--- src/rtl/mips_pkg.sv ---
// Types and constants shared across the MIPS pipeline stages.
package mips_pkg;

  localparam logic [31:0] NOP_INSTR         = 32'h0000_0000;
  localparam logic [31:0] HALT_WORD_DEFAULT = 32'hFFFF_FFFF;

  typedef enum logic {
    RUN  = 1'b0,
    HALT = 1'b1
  } fetch_state_t;

endpackage

--- src/rtl/if_id_reg.sv ---
// IF/ID pipeline register: clear (bubble) wins over enable; reset loads a bubble.
module if_id_reg
  import mips_pkg::*;
(
  input  logic        clk,
  input  logic        rst_n,
  input  logic        en,
  input  logic        clr,
  input  logic [31:0] instr_d,
  input  logic [31:0] pc_plus4_d,
  input  logic        valid_d,
  output logic [31:0] instr_q,
  output logic [31:0] pc_plus4_q,
  output logic        valid_q
);

  always_ff @(posedge clk or negedge rst_n) begin
    if (!rst_n) begin
      instr_q    <= NOP_INSTR;
      pc_plus4_q <= 32'h0;
      valid_q    <= 1'b0;
    end else if (clr) begin
      instr_q    <= NOP_INSTR;
      pc_plus4_q <= 32'h0;
      valid_q    <= 1'b0;
    end else if (en) begin
      instr_q    <= instr_d;
      pc_plus4_q <= pc_plus4_d;
      valid_q    <= valid_d;
    end
  end

endmodule

--- src/rtl/fetch_stage.sv ---
// Instruction fetch stage: PC register, next-PC selection, RUN/HALT control and IF/ID register.
module fetch_stage
  import mips_pkg::*;
#(
  parameter int          IMEM_AW   = 6,
  parameter logic [31:0] RESET_PC  = 32'h0000_0000,
  parameter logic [31:0] HALT_WORD = HALT_WORD_DEFAULT
) (
  input  logic               clk,
  input  logic               rst_n,
  input  logic               stall_i,
  input  logic               flush_i,
  input  logic               redirect_i,
  input  logic [31:0]        redirect_pc_i,
  output logic [IMEM_AW-1:0] imem_addr_o,
  input  logic [31:0]        imem_rd_i,
  output logic [31:0]        if_id_instr_o,
  output logic [31:0]        if_id_pc_plus4_o,
  output logic               if_id_valid_o,
  output logic [31:0]        pc_o,
  output logic               halted_o,
  output logic               fault_o
);

  fetch_state_t state_reg, state_next;
  logic [31:0]  pc_reg, pc_next;
  logic         fault_reg, fault_next;
  logic         ifid_en, ifid_clr;
  logic [31:0]  pc_plus4;
  logic         out_of_range;

  assign pc_plus4     = pc_reg + 32'd4;
  // Any set bit above the word index means the PC is past the end of the ROM.
  assign out_of_range = |pc_reg[31:IMEM_AW+2];

  always_ff @(posedge clk or negedge rst_n) begin
    if (!rst_n) begin
      state_reg <= RUN;
      pc_reg    <= RESET_PC;
      fault_reg <= 1'b0;
    end else begin
      state_reg <= state_next;
      pc_reg    <= pc_next;
      fault_reg <= fault_next;
    end
  end

  always_comb begin
    state_next = state_reg;
    pc_next    = pc_reg;
    fault_next = fault_reg;
    ifid_en    = 1'b0;
    ifid_clr   = 1'b0;
    unique case (state_reg)
      RUN: begin
        if (redirect_i && (redirect_pc_i[1:0] != 2'b00)) begin
          ifid_clr   = 1'b1;
          fault_next = 1'b1;
          state_next = HALT;
        end else if (redirect_i) begin
          ifid_clr = 1'b1;
          pc_next  = redirect_pc_i;
        end else if (flush_i) begin
          ifid_clr = 1'b1;
          if (!stall_i) pc_next = pc_plus4;
        end else if (stall_i) begin
          ifid_en = 1'b0;
        end else if (out_of_range) begin
          ifid_clr   = 1'b1;
          fault_next = 1'b1;
          state_next = HALT;
        end else if (imem_rd_i == HALT_WORD) begin
          // The halt word itself is never handed to decode.
          ifid_clr   = 1'b1;
          state_next = HALT;
        end else begin
          ifid_en = 1'b1;
          pc_next = pc_plus4;
        end
      end
      HALT: begin
        ifid_clr = 1'b1;
      end
      default: begin
        ifid_clr = 1'b1;
      end
    endcase
  end

  if_id_reg u_if_id_reg (
    .clk        (clk),
    .rst_n      (rst_n),
    .en         (ifid_en),
    .clr        (ifid_clr),
    .instr_d    (imem_rd_i),
    .pc_plus4_d (pc_plus4),
    .valid_d    (1'b1),
    .instr_q    (if_id_instr_o),
    .pc_plus4_q (if_id_pc_plus4_o),
    .valid_q    (if_id_valid_o)
  );

  assign imem_addr_o = pc_reg[IMEM_AW+1:2];
  assign pc_o        = pc_reg;
  assign halted_o    = (state_reg == HALT);
  assign fault_o     = fault_reg;

endmodule

--- config.mk ---
export PLATFORM = ihp-sg13g2
export DESIGN_NAME = fetch_stage
export DESIGN_NICKNAME = d
export VERILOG_FILES = /design/src/rtl/mips_pkg.sv /design/src/rtl/if_id_reg.sv /design/src/rtl/fetch_stage.sv
export SDC_FILE = /design/constraint.sdc
export NUM_CORES = 1
export LEC_CHECK = 0
export BUFFER_PORTS_ARGS = -buffer_cell sg13g2_buf_2
export CAP_MARGIN = 10
export CORE_UTILIZATION = 40
export CTS_CLUSTER_SIZE = 7
export DETAILED_ROUTE_END_ITERATION = 10
export PLACE_DENSITY = 0.76
export SLEW_MARGIN = 25
export SYNTH_ARGS = -nofsm -noshare
export SYNTH_HDL_FRONTEND = slang
export SYNTH_SLANG_ARGS = --single-unit
--- constraint.sdc ---
create_clock -name clk -period 3.2 [get_ports clk]
set_input_delay 0.32 -clock clk [delete_from_list [all_inputs] [get_ports clk]]
set_output_delay 0.32 -clock clk [all_outputs]
set_load 0.02 [all_outputs]
==> results of run 1 <==
cells in the mapped netlist:
cell             instances  area (µm²)
sg13g2_buf_4             5       72.58
sg13g2_a21o_2            3       43.55
sg13g2_nor2_1           28       203.2
sg13g2_a21o_1            3       38.10
sg13g2_or4_1             3       43.55
sg13g2_a22oi_1          18       195.3
sg13g2_and3_1            2       25.40
sg13g2_buf_16            1       45.36
sg13g2_a221oi_1          1       14.52
sg13g2_nor2_2            2       21.77
sg13g2_nor3_2            2       32.66
sg13g2_a21oi_2           5       72.58
sg13g2_buf_8            14       330.2
sg13g2_nor2b_1           4       36.29
sg13g2_and2_1           30       272.2
sg13g2_a21oi_1          18       163.3
sg13g2_dfrbpq_1         99        4850
sg13g2_nand2_1          57       413.7
sg13g2_and4_1            2       29.03
sg13g2_nor3_1            9       81.65
sg13g2_buf_1            21       152.4
sg13g2_nand2_2           1       10.89
sg13g2_inv_1            47       255.8
sg13g2_nand2b_1          5       45.36
sg13g2_nand4_1          16       174.2
sg13g2_xnor2_1           4       58.06
sg13g2_xor2_1            2       29.03
sg13g2_nor4_1            9       97.98
sg13g2_buf_2             1       9.072
sg13g2_nor4_2            4       87.09
sg13g2_or2_1             3       27.22
sg13g2_o21ai_1          94       852.8
sg13g2_nand3_1           7       63.50
sg13g2_or3_1             1       12.70
sg13g2_inv_2             1       7.258
worst max-delay path: stages, from the launching register on:
cell,delay (ns)
sg13g2_dfrbpq_1,0.25
sg13g2_nor4_2,0.23
sg13g2_nand4_1,0.30
sg13g2_nor3_2,0.17
sg13g2_a21oi_2,0.15
sg13g2_buf_1,0.17
sg13g2_buf_1,0.15
sg13g2_buf_1,0.16
sg13g2_o21ai_1,0.14
sg13g2_o21ai_1,0.07
through the flow:
step | setup WS, ns | instance area (µm²) | util, % | power, mW
floorplan | 1.862 | 8869 | - | 1.740
global placement | 1.218 | 10210 | 46.68 | 1.803
detailed placement | 1.181 | 10210 | 46.68 | 1.807
CTS | 1.314 | 11030 | 50.44 | 2.948
global route | 1.125 | 11030 | 50.44 | 3.001
finish | 1.292 | 11030 | 50.44 | 2.932
layout make-up:
| class | instances | area [µm²] | share of cell area [%] |
|---|---|---|---|
| clock inverters | 13 | 70.76 | 0.6417 |
| inverters | 48 | 263.1 | 2.386 |
| clock buffers | 17 | 749.3 | 6.795 |
| repair buffers | 225 | 1949 | 17.67 |
| multi-input cells | 333 | 3146 | 28.53 |
| flip-flops and latches | 99 | 4850 | 43.98 |
worst max path at each step:
stage / startpoint / endpoint / slack, ns / cells after the start
floorplan: pc_o[3]$_DFFE_PN0P_ / pc_o[31]$_DFFE_PN0P_ / 1.86 / 9
global placement: imem_rd_i[9] / pc_o[23]$_DFFE_PN0P_ / 1.22 / 10
detailed placement: imem_rd_i[9] / pc_o[22]$_DFFE_PN0P_ / 1.18 / 10
CTS: pc_o[8]$_DFFE_PN0P_ / pc_o[22]$_DFFE_PN0P_ / 1.31 / 9
global route: pc_o[8]$_DFFE_PN0P_ / u_if_id_reg.instr_q[9]$_DFFE_PN0P_ / 1.12 / 8
finish: pc_o[8]$_DFFE_PN0P_ / pc_o[22]$_DFFE_PN0P_ / 1.29 / 9
power by group through the flow:
stage	Clock (mW)	Combinational [mW]	Sequential, mW
finish	1.14	0.111	1.68
global route	1.20	0.121	1.68
CTS	1.16	0.111	1.68
detailed placement	0	0.110	1.70
global placement	0	0.107	1.70
floorplan	0	0.0406	1.70
cell families (layout without fill, tap and decap cells):
family                 after synthesis  in the layout  share of synthesized area [%]
buffers and inverters               90            303                          9.841
AO/OA/AOI/OAI                      142            142                          15.56
flip-flops                          99             99                          54.69
AND/OR/NAND/NOR                    185            185                          18.93
XOR/XNOR                             6              6                         0.9821
routing by layer:
layer | track usage, % | wire (µm) | vias up
Metal5 | 0 | 0 | -
Metal4 | 0 | 521 | 0
Metal3 | 13.78 | 10060 | 85
Metal2 | 19.62 | 10530 | 2016
Metal1 | - | - | 2261
sequential cells by signal, indices dropped and copies added, names as in the netlist:
name,count
pc_o,32
u_if_id_reg.instr_q,32
u_if_id_reg.pc_plus4_q,32
fault_o,1
halted_o,1
u_if_id_reg.valid_q,1
==> flow_summary.rst, run 1 <==
.. list-table::
   :header-rows: 1

   * - Metric
     - Value
   * - Switching power share of the total
     - between 10% and 20%
   * - Count of synthesis-stage warnings from yosys
     - 1
   * - GPL Wtd Cong
     - 0.5542
   * - Final period util
     - 59.63%
   * - Share of cells above drive strength 1
     - 28.44%
   * - Clock power share
     - 38.8%
   * - Count of routing violations after the opening detailed-route iteration
     - roughly 260
   * - Initial DRT Pass Iterations
     - 4
   * - Total of fill cells in the finished design
     - 1,235
   * - Via count of the first global-routing pass
     - 4,513
   * - Via density per instance
     - 5.935
   * - H-tree lvl count
     - 4
   * - Nets@finish
     - 793
   * - Depth of the most critical reg-to-reg path
     - 9
   * - Highest-count cells in the layout ignoring fill and taps
     - sg13g2_buf_2 (174), sg13g2_dfrbpq_1 (99), sg13g2_o21ai_1 (94)
   * - Post-CTS sizing
     - 0
   * - Most common cell after layout, fill and taps aside
     - sg13g2_buf_2
   * - Switch Pwr
     - roughly 0.45 mW
   * - TritonCTS Sinks
     - 99
   * - First-pass GRT wire length
     - 31,760 µm
   * - Fmax
     - 0.5241 GHz
   * - Core region area
     - 21,870 µm²
   * - Insertion delay to the later sink of the worst-skew pair
     - 0.29 ns
   * - Antenna cell count
     - 0
   * - Run status
     - finished with violations
   * - Die Y
     - 183.9 µm
   * - Non-filler cells in the finished layout
     - approximately 740
   * - Wire length per cell after detailed routing
     - 28.73 µm
   * - Post-Syn Instances
     - approximately 520
   * - Master cell of the clock root buffer
     - sg13g2_buf_8
   * - Summed instance area of the synthesized netlist
     - 8869 µm²
   * - Total wire length after detailed routing
     - between 20,000 and 25,000 µm
   * - Worst-path fanout max
     - 8
   * - Combined global-route utilization of all metal layers
     - 8.208%
   * - Setup repair after global routing missed its margin
     - false
   * - Inserted tap cell count
     - 0
   * - Placed wire-length estimate
     - 17,020 µm
   * - Internal Pwr Total
     - 2.478 mW
   * - Hold violation total from the final report
     - 0
   * - Destination of the worst hold path
     - u_if_id_reg.instr_q[20]$_DFFE_PN0P_
   * - Violations in the final reports
     - fanout limit
   * - Die width
     - 183.9 µm
   * - Total global routing overflow
     - 0
   * - Worst slack on hold paths
     - roughly 0.21 ns
   * - Ports
     - 174
   * - Min cycle time layout
     - 1.908 ns
   * - Critical path data required time
     - 3.36 ns
   * - Critical path class
     - flop to flop
   * - VDD IR-drop max
     - 0.003332 V
   * - Hold path depth
     - 3
   * - Hold path startpoint
     - imem_rd_i[20]
   * - Kind of end point of the critical path
     - flop
   * - Routed via count
     - 4,362
   * - CTS tree
     - built
   * - Combinational Power Share
     - 3.8%
   * - Die Footprint
     - 33,820 µm²
   * - CTS Hold Buffers Added
     - 0
   * - Remaining max-slew budget at the tightest pin
     - between 70% and 80%
   * - Measured slew at the worst slew-check pin
     - 0.6304 ns
   * - PortBufs
     - 173
   * - Register clock-pin slew on the reported worst setup and hold paths
     - 0.03 ns
   * - End of the worst register-to-register path
     - pc_o[22]$_DFFE_PN0P_
   * - Power density normalized to cell area
     - ~270 nW/µm²
   * - Clock tree buffer depth
     - 2
   * - Count of different cell masters after synthesis
     - 35
   * - Average cell area after synthesis
     - about 17 µm²
   * - Count of nets left with antenna violations after detail routing
     - 0
   * - Placement row count
     - 39
   * - Layout-stage area growth over the synthesis result
     - 24.35%
   * - DRC
     - 0
   * - Maximum clock skew at final layout
     - about 0.0038 ns
   * - Beginning of the worst register-to-register path
     - pc_o[8]$_DFFE_PN0P_
   * - Register-to-register setup slack
     - between 1 and 1.5 ns
   * - Clock buffers created by TritonCTS
     - 17
   * - # placed instances
     - 705
   * - Largest net degree at the start of global routing
     - 17
   * - Count of state elements after synthesis
     - 99
   * - Crit path launch type
     - flop
   * - Setup TNS
     - 0 ns
   * - Net count after synthesis
     - 591
   * - Max-slew violation count
     - 0
   * - Sequential-to-total area share from yosys stat
     - 54.69%
   * - Number of buffers inserted to repair setup after CTS
     - 0
   * - Total setup violations reported at the end of the flow
     - 0
   * - Static leakage
     - 749.5 nW
   * - Arrival time worst endpoint
     - around 2.1 ns
   * - Antenna violations before repair
     - 0
   * - Max-fanout violation count
     - 1
   * - Hold crit path type
     - primary input to flop
   * - Effective utilization at floorplan
     - 40.56%
   * - Relative contribution of sequential cells to total power
     - around 57%
   * - Count of max-cap constraint violations
     - 0
No activity file was read; power rests on OpenSTA's default activity.
==> inputs of run 2 (changes only) <==
==> constraint.sdc (replaced) <==
create_clock -name clk -period 1.81 [get_ports clk]
set_input_delay 0.181 -clock clk [delete_from_list [all_inputs] [get_ports clk]]
set_output_delay 0.181 -clock clk [all_outputs]
set_load 0.02 [all_outputs]
==> run 2 against run 1 <==
Clock power grew 77%. Highest routed layer is now Metal5. Utilization grew 0.50 points. Cell area grew 0.99%. Critical path type unchanged. The flow still finishes with violations (fanout limit).
==> flow_summary.rst, run 2 (same netlist as run 1, synthesis figures left out) <==
.. list-table::
   :header-rows: 1

   * - Metric
     - Value
   * - VDD IR-drop max
     - 0.008129 V
   * - Insertion delay to the later sink of the worst-skew pair
     - a little under 0.3 ns
   * - Hold path depth
     - 3
   * - Sum of Metal3 wire segment lengths after detailed routing
     - between 10,000 and 15,000 µm
   * - Combinational Power Share
     - 3.9%
   * - Wire length on Metal4
     - 390 µm
   * - Length of routed wiring on Metal2
     - 10,870 µm
   * - Share of cells above drive strength 1
     - 28.51%
   * - Layout-stage area growth over the synthesis result
     - 25.57%
   * - Kind of end point of the critical path
     - flop
   * - Switching power share of the total
     - 15.49%
   * - Placed wire-length estimate
     - 17,460 µm
   * - Fmax
     - 0.6177 GHz
   * - Relative contribution of sequential cells to total power
     - 57.3%
   * - H-tree lvl count
     - 4
   * - Switch Pwr
     - 0.8034 mW
   * - Violations in the final reports
     - fanout limit
   * - Critical path class
     - flop to flop
   * - Cell-by-cell listing of the critical path
     - nor4_1 > nand4_1 > buf_1 > nor3_2 > a21oi_2 > buf_8 > buf_1 > o21ai_1 > o21ai_1
   * - Largest stage delay, worst path
     - between 0.2 and 0.25 ns
   * - CP Depth
     - 9
   * - CTS tree
     - built
   * - Depth of the most critical reg-to-reg path
     - 9
   * - Combined global-route utilization of all metal layers
     - 8.397%
   * - Placement row count
     - 39
   * - Static leakage
     - 738.8 nW
   * - Post-CTS sizing
     - 0
   * - Maximum clock skew at final layout
     - 0.004044 ns
   * - Worst-path fanout max
     - 8
   * - Setup TNS
     - 0 ns
   * - Die Y
     - 183.9 µm
   * - Inserted tap cell count
     - 0
   * - Beginning of the worst register-to-register path
     - pc_o[26]$_DFFE_PN0P_
   * - Wire length per cell after detailed routing
     - 28.64 µm
   * - Min cycle time layout
     - 1.619 ns
   * - # placed instances
     - 715
   * - Buffering stage count on the worst path with inverters included
     - 3
   * - Multi-input gate area
     - about 3100 µm²
   * - Routed via count
     - between 4k and 5k
   * - First-pass GRT wire length
     - 32,360 µm
   * - Antenna cell count
     - 0
   * - Highest-count cells in the layout ignoring fill and taps
     - sg13g2_buf_2 (177), sg13g2_dfrbpq_1 (99), sg13g2_o21ai_1 (94)
   * - PortBufs
     - around 170
   * - Category of cells accounting for the largest share of critical-path delay
     - simple AND/OR/NAND/NOR gates
   * - Crit path launch type
     - flop
   * - Via count of the first global-routing pass
     - between 4k and 5k
   * - Measured slew at the worst slew-check pin
     - 0.2825 ns
   * - Clock tree buffer depth
     - 2
   * - Final period util
     - 89.44%
   * - Initial DRT Pass Iterations
     - 5
   * - Reg area
     - between 4000 and 5000 µm²
   * - Count of nets left with antenna violations after detail routing
     - 0
   * - Antenna violations before repair
     - 0
   * - Master cell of the clock root buffer
     - sg13g2_buf_8
   * - Critical path data required time
     - between 1.5 and 2 ns
   * - End of the worst register-to-register path
     - pc_o[23]$_DFFE_PN0P_
   * - Count of routing violations after the opening detailed-route iteration
     - between 200 and 250
   * - Count of max-cap constraint violations
     - 0
   * - Ports
     - 174
   * - Nets@finish
     - 805
   * - Clock power share
     - 38.8%
   * - Total wire length after detailed routing
     - 21,390 µm
   * - Setup repair after global routing missed its margin
     - false
   * - Remaining max-slew budget at the tightest pin
     - 88.73%
   * - Via density per instance
     - 5.912
   * - DRC
     - 0
   * - Largest net degree at the start of global routing
     - 17
   * - Internal Pwr Total
     - 4.383 mW
   * - Die Footprint
     - 33,820 µm²
   * - Destination of the worst hold path
     - u_if_id_reg.instr_q[19]$_DFFE_PN0P_
   * - Hold violation total from the final report
     - 0
   * - Total of fill cells in the finished design
     - 1,260
   * - CTS Hold Buffers Added
     - 0
   * - Number of buffers inserted to repair setup after CTS
     - 0
   * - Die width
     - 183.9 µm
   * - Register-to-register setup slack
     - 0.19 ns
   * - Crit path max-delay cell type
     - sg13g2_dfrbpq_1
   * - Effective utilization at floorplan
     - 40.56%
   * - Non-filler cells in the finished layout
     - between 700 and 800
   * - Arrival time worst endpoint
     - 1.78 ns
   * - Total global routing overflow
     - 0
   * - Power density normalized to cell area
     - 465.7 nW/µm²
   * - Clock buffers created by TritonCTS
     - 17
   * - GPL Wtd Cong
     - 0.5692
   * - Hold path startpoint
     - imem_rd_i[19]
   * - Max-fanout violation count
     - 1
   * - Most common cell after layout, fill and taps aside
     - sg13g2_buf_2
   * - Run status
     - finished with violations
   * - TritonCTS Sinks
     - between 90 and 100
   * - Register clock-pin slew on the reported worst setup and hold paths
     - 0.03 ns
   * - Total setup violations reported at the end of the flow
     - 0
   * - Core region area
     - roughly 22,000 µm²
   * - Hold crit path type
     - primary input to flop
   * - Max-slew violation count
     - 0
run 2: changes by cell type in the layout (fill, tap and decap cells not counted):
cell,before,now
sg13g2_buf_2,174,177
sg13g2_buf_8,1,2
sg13g2_buf_1,51,59
run 2: worst max-delay path by stage:
stage / startpoint / endpoint / slack, ns
3_3_place_gp: pc_o[26]$_DFFE_PN0P_ / u_if_id_reg.pc_plus4_q[4]$_DFFE_PN0P_ / 0.19
2_1_floorplan: pc_o[3]$_DFFE_PN0P_ / pc_o[31]$_DFFE_PN0P_ / 0.47
4_1_cts: pc_o[26]$_DFFE_PN0P_ / u_if_id_reg.instr_q[4]$_DFFE_PN0P_ / 0.11
3_5_place_dp: pc_o[26]$_DFFE_PN0P_ / u_if_id_reg.instr_q[4]$_DFFE_PN0P_ / 0.12
6_report: pc_o[26]$_DFFE_PN0P_ / pc_o[23]$_DFFE_PN0P_ / 0.19
5_1_grt: pc_o[26]$_DFFE_PN0P_ / pc_o[23]$_DFFE_PN0P_ / 0.05
run 2: stage by stage:
| step | power (mW) | hold slack (ns) | cell area, µm² | util [%] | worst slack (ns) |
|---|---|---|---|---|---|
| 3_5_place_dp | 3.198 | 0.2635 | 10300 | 47.12 | 0.1209 |
| 6_report | 5.187 | 0.06507 | 11140 | 50.93 | 0.1911 |
| 3_3_place_gp | 3.192 | 0.2641 | 10300 | 47.12 | 0.1880 |
| 5_1_grt | 5.304 | 0.04915 | 11140 | 50.93 | 0.04734 |
| 4_1_cts | 5.213 | 0.04726 | 11120 | 50.87 | 0.1125 |
| 2_1_floorplan | 3.076 | 0.2780 | 8869 | - | 0.4716 |
run 2: routing by layer:
metal   part of all wire, %  up-vias  GRT usage (%)
Metal3                   47       92          13.84
Metal5                0.019        -              0
Metal1                    -     2285              -
Metal4                  1.8        4         0.1199
Metal2                   51     2035          20.30
run 2: worst register-to-register path, delay by kind of cell (launching register included):
family                 cells  stage delay (ns)
buffers and inverters      3             0.38
AO/OA/AOI/OAI              3             0.34
AND/OR/NAND/NOR            3             0.54
flip-flops                 1             0.22
run 2: power by group through the flow:
| stage | Clock (mW) | Combinational (mW) | Sequential, mW |
|---|---|---|---|
| after global placement | 0 | 0.193 | 3.00 |
| after global routing | 2.11 | 0.219 | 2.97 |
| final | 2.02 | 0.200 | 2.97 |
| after floorplan | 0 | 0.0717 | 3.00 |
| after CTS | 2.04 | 0.200 | 2.97 |
| after detailed placement | 0 | 0.198 | 3.00 |
run 2: area by class of cell:
type | instances | share of cell area [%]
timing repair buffer | 237 | 18.48
multi-input combinational | 333 | 28.25
clock inverter | 13 | 0.6354
sequential | 99 | 43.55
inverter | 48 | 2.362
clock buffer | 17 | 6.729
==> inputs of run 3 (changes only) <==
--- a/config.mk
+++ b/config.mk
@@ -5,12 +5,13 @@
 export SDC_FILE = /design/constraint.sdc
 export NUM_CORES = 1
 export LEC_CHECK = 0
-export BUFFER_PORTS_ARGS = -buffer_cell sg13g2_buf_2
 export CAP_MARGIN = 10
-export CORE_UTILIZATION = 40
+export CORE_UTILIZATION = 60
 export CTS_CLUSTER_SIZE = 7
 export DETAILED_ROUTE_END_ITERATION = 10
-export PLACE_DENSITY = 0.76
+export DONT_BUFFER_PORTS = 1
+export HOLD_SLACK_MARGIN = 0.03
+export PLACE_DENSITY = 0.89
 export SLEW_MARGIN = 25
 export SYNTH_ARGS = -nofsm -noshare
 export SYNTH_HDL_FRONTEND = slang
==> run 3 against run 2 <==
Wire length increased by 3.7%. Clock skew increased by 0.0029 ns. Non-clock buffer count decreased by 128. The flow still finishes with violations (fanout limit).
==> flow_summary.rst, run 3 (same netlist as run 1, synthesis figures left out) <==
.. list-table::
   :header-rows: 1

   * - Metric
     - Value
   * - Largest stage delay, worst path
     - 0.27 ns
   * - Fmax
     - ~0.59 GHz
   * - CTS tree
     - built
   * - First-pass GRT wire length
     - 32,400 µm
   * - Routed via count
     - approximately 4.4k
   * - Inserted tap cell count
     - 0
   * - Largest net degree at the start of global routing
     - 100
   * - Via count of the first global-routing pass
     - 4,179
   * - Multi-input gate area
     - 3146 µm²
   * - Kind of end point of the critical path
     - flop
   * - Highest-count cells in the layout ignoring fill and taps
     - sg13g2_dfrbpq_1 (99), sg13g2_o21ai_1 (94), sg13g2_inv_1 (60)
   * - Layout-stage area growth over the synthesis result
     - 13.61%
   * - Arrival time worst endpoint
     - 1.89 ns
   * - Setup TNS
     - 0 ns
   * - Static leakage
     - 337.4 nW
   * - Clock power share
     - 28.5%
   * - Die Y
     - 156.6 µm
   * - Effective utilization at floorplan
     - 62.57%
   * - Relative contribution of sequential cells to total power
     - 67.1%
   * - Maximum clock skew at final layout
     - approximately 0.007 ns
   * - TritonCTS Sinks
     - 99
   * - Crit path launch type
     - flop
   * - Final period util
     - 93.48%
   * - Worst-path fanout max
     - 8
   * - Total setup violations reported at the end of the flow
     - 0
   * - Max-slew violation count
     - 0
   * - Master cell of the clock root buffer
     - sg13g2_buf_4
   * - Reg area
     - 4850 µm²
   * - Min cycle time layout
     - 1.692 ns
   * - Switch Pwr
     - 0.6832 mW
   * - Remaining max-slew budget at the tightest pin
     - between 60% and 70%
   * - Hold violation total from the final report
     - 0
   * - Critical path class
     - flop to flop
   * - H-tree lvl count
     - 4
   * - Combined global-route utilization of all metal layers
     - between 10% and 20%
   * - Total global routing overflow
     - 0
   * - Category of cells accounting for the largest share of critical-path delay
     - simple AND/OR/NAND/NOR gates
   * - Run status
     - finished with violations
   * - Insertion delay to the later sink of the worst-skew pair
     - ~0.34 ns
   * - Critical path data required time
     - 2.01 ns
   * - Worst slack on hold paths
     - between 0.01 and 0.015 ns
   * - Length of routed wiring on Metal2
     - 11,430 µm
   * - Setup repair after global routing missed its margin
     - false
   * - Post-route total power
     - 4.422 mW
   * - PortBufs
     - 0
   * - Core region area
     - roughly 14,000 µm²
   * - VDD IR-drop max
     - 0.008629 V
   * - Register clock-pin slew on the reported worst setup and hold paths
     - around 0.040 ns
   * - Max-fanout violation count
     - 4
   * - Placed wire-length estimate
     - 14,470 µm
   * - Buffering stage count on the worst path with inverters included
     - 2
   * - Total of fill cells in the finished design
     - 563
   * - Ports
     - 174
   * - Hold path depth
     - 2
   * - Most common cell type on the critical path
     - sg13g2_buf_1
   * - Hold crit path type
     - primary input to flop
   * - Clock tree buffer depth
     - 2
   * - Via density per instance
     - 7.120
   * - Die width
     - 156.6 µm
   * - CP Depth
     - 8
   * - Measured slew at the worst slew-check pin
     - 0.8058 ns
   * - Share of cells above drive strength 1
     - 6.785%
   * - Antenna violations before repair
     - 0
   * - Crit path max-delay cell type
     - sg13g2_dfrbpq_1
   * - DRC
     - 0
   * - Initial DRT Pass Iterations
     - 4
   * - Wire length per cell after detailed routing
     - 35.84 µm
   * - Count of routing violations after the opening detailed-route iteration
     - 384
   * - GPL Wtd Cong
     - ~0.54
   * - Combinational Power Share
     - under 10%
   * - Violations in the final reports
     - fanout limit
   * - Wire length on Metal4
     - approximately 1200 µm
   * - Nets@finish
     - 677
   * - Cell-by-cell listing of the critical path
     - nor4_2 > nand4_1 > buf_1 > nor3_2 > a21o_2 > buf_1 > o21ai_1 > a22oi_1
   * - Die Footprint
     - between 20,000 and 25,000 µm²
   * - Placement row count
     - 31
   * - Switching power share of the total
     - around 15%
   * - Count of nets left with antenna violations after detail routing
     - 0
   * - Depth of the most critical reg-to-reg path
     - 8
   * - Count of max-cap constraint violations
     - 0
   * - Most common cell after layout, fill and taps aside
     - sg13g2_dfrbpq_1
   * - Sum of Metal3 wire segment lengths after detailed routing
     - roughly 9600 µm
   * - Internal Pwr Total
     - 3.739 mW
   * - Power density normalized to cell area
     - 438.9 nW/µm²
   * - Antenna cell count
     - 0
   * - Total wire length after detailed routing
     - 22,180 µm
   * - Clock buffers created by TritonCTS
     - 17
run 3: cell count changes in the layout (fill, tap and decap cells not counted):
cell / change
sg13g2_buf_16: -15
sg13g2_buf_4: +1
sg13g2_buf_8: +15
sg13g2_dlygate4sd3_1: +55
sg13g2_buf_2: -172
sg13g2_buf_1: -12
run 3: final timing paths:
kind,endpoint,startpoint,slack (ns)
setup / recovery,pc_o[25]$_DFFE_PN0P_,pc_o[9]$_DFFE_PN0P_,0.12
hold / removal,pc_o[4]$_DFFE_PN0P_,redirect_i,0.01
setup reg to reg,pc_o[25]$_DFFE_PN0P_,pc_o[9]$_DFFE_PN0P_,0.12
hold reg to reg,u_if_id_reg.pc_plus4_q[9]$_DFFE_PN0P_,u_if_id_reg.pc_plus4_q[9]$_DFFE_PN0P_,0.34
max in group asynchronous,u_if_id_reg.instr_q[2]$_DFFE_PN0P_,rst_n,0.73
min in group asynchronous,pc_o[22]$_DFFE_PN0P_,rst_n,0.10
run 3: routing by layer:
metal	share of wire, %	up-vias	track usage [%]
Metal3	43	238	17.31
Metal1	-	2033	-
Metal4	5.3	0	0.4836
Metal5	0	-	0
Metal2	52	2136	31.29
run 3: metrics by stage:
step | utilization, % | setup slack (ns) | cell area, µm² | cells
2_1_floorplan | - | 0.4716 | 8869 | 522
3_3_place_gp | 61.10 | 0.2345 | 8660 | 532
3_5_place_dp | 61.10 | 0.1868 | 8660 | 532
4_1_cts | 70.47 | 0.1738 | 9988 | 615
5_1_grt | 71.08 | 0.03602 | 10080 | 619
6_report | 71.08 | 0.1179 | 10080 | 619
run 3: cell type report:
cell class	instances	area share [%]
repair buffers	109	13.43
multi-input cells	333	31.23
clock inverters	13	0.7023
inverters	48	2.611
clock buffers	17	3.890
flip-flops and latches	99	48.14
run 3: power groups by stage:
stage	Sequential (mW)	Combinational, mW	Clock, mW
after floorplan	3.00	0.0717	0
after global placement	3.00	0.0747	0
after detailed placement	3.00	0.0788	0
after CTS	2.96	0.152	1.27
after global routing	2.96	0.207	1.35
final	2.97	0.195	1.26
run 3: repair_timing:
item,CTS,global route
endpoints found under the hold margin,139,12
endpoints found under the setup margin,0,4
setup buffers,0,1
gates resized for setup,0,1
hold buffers,53,3
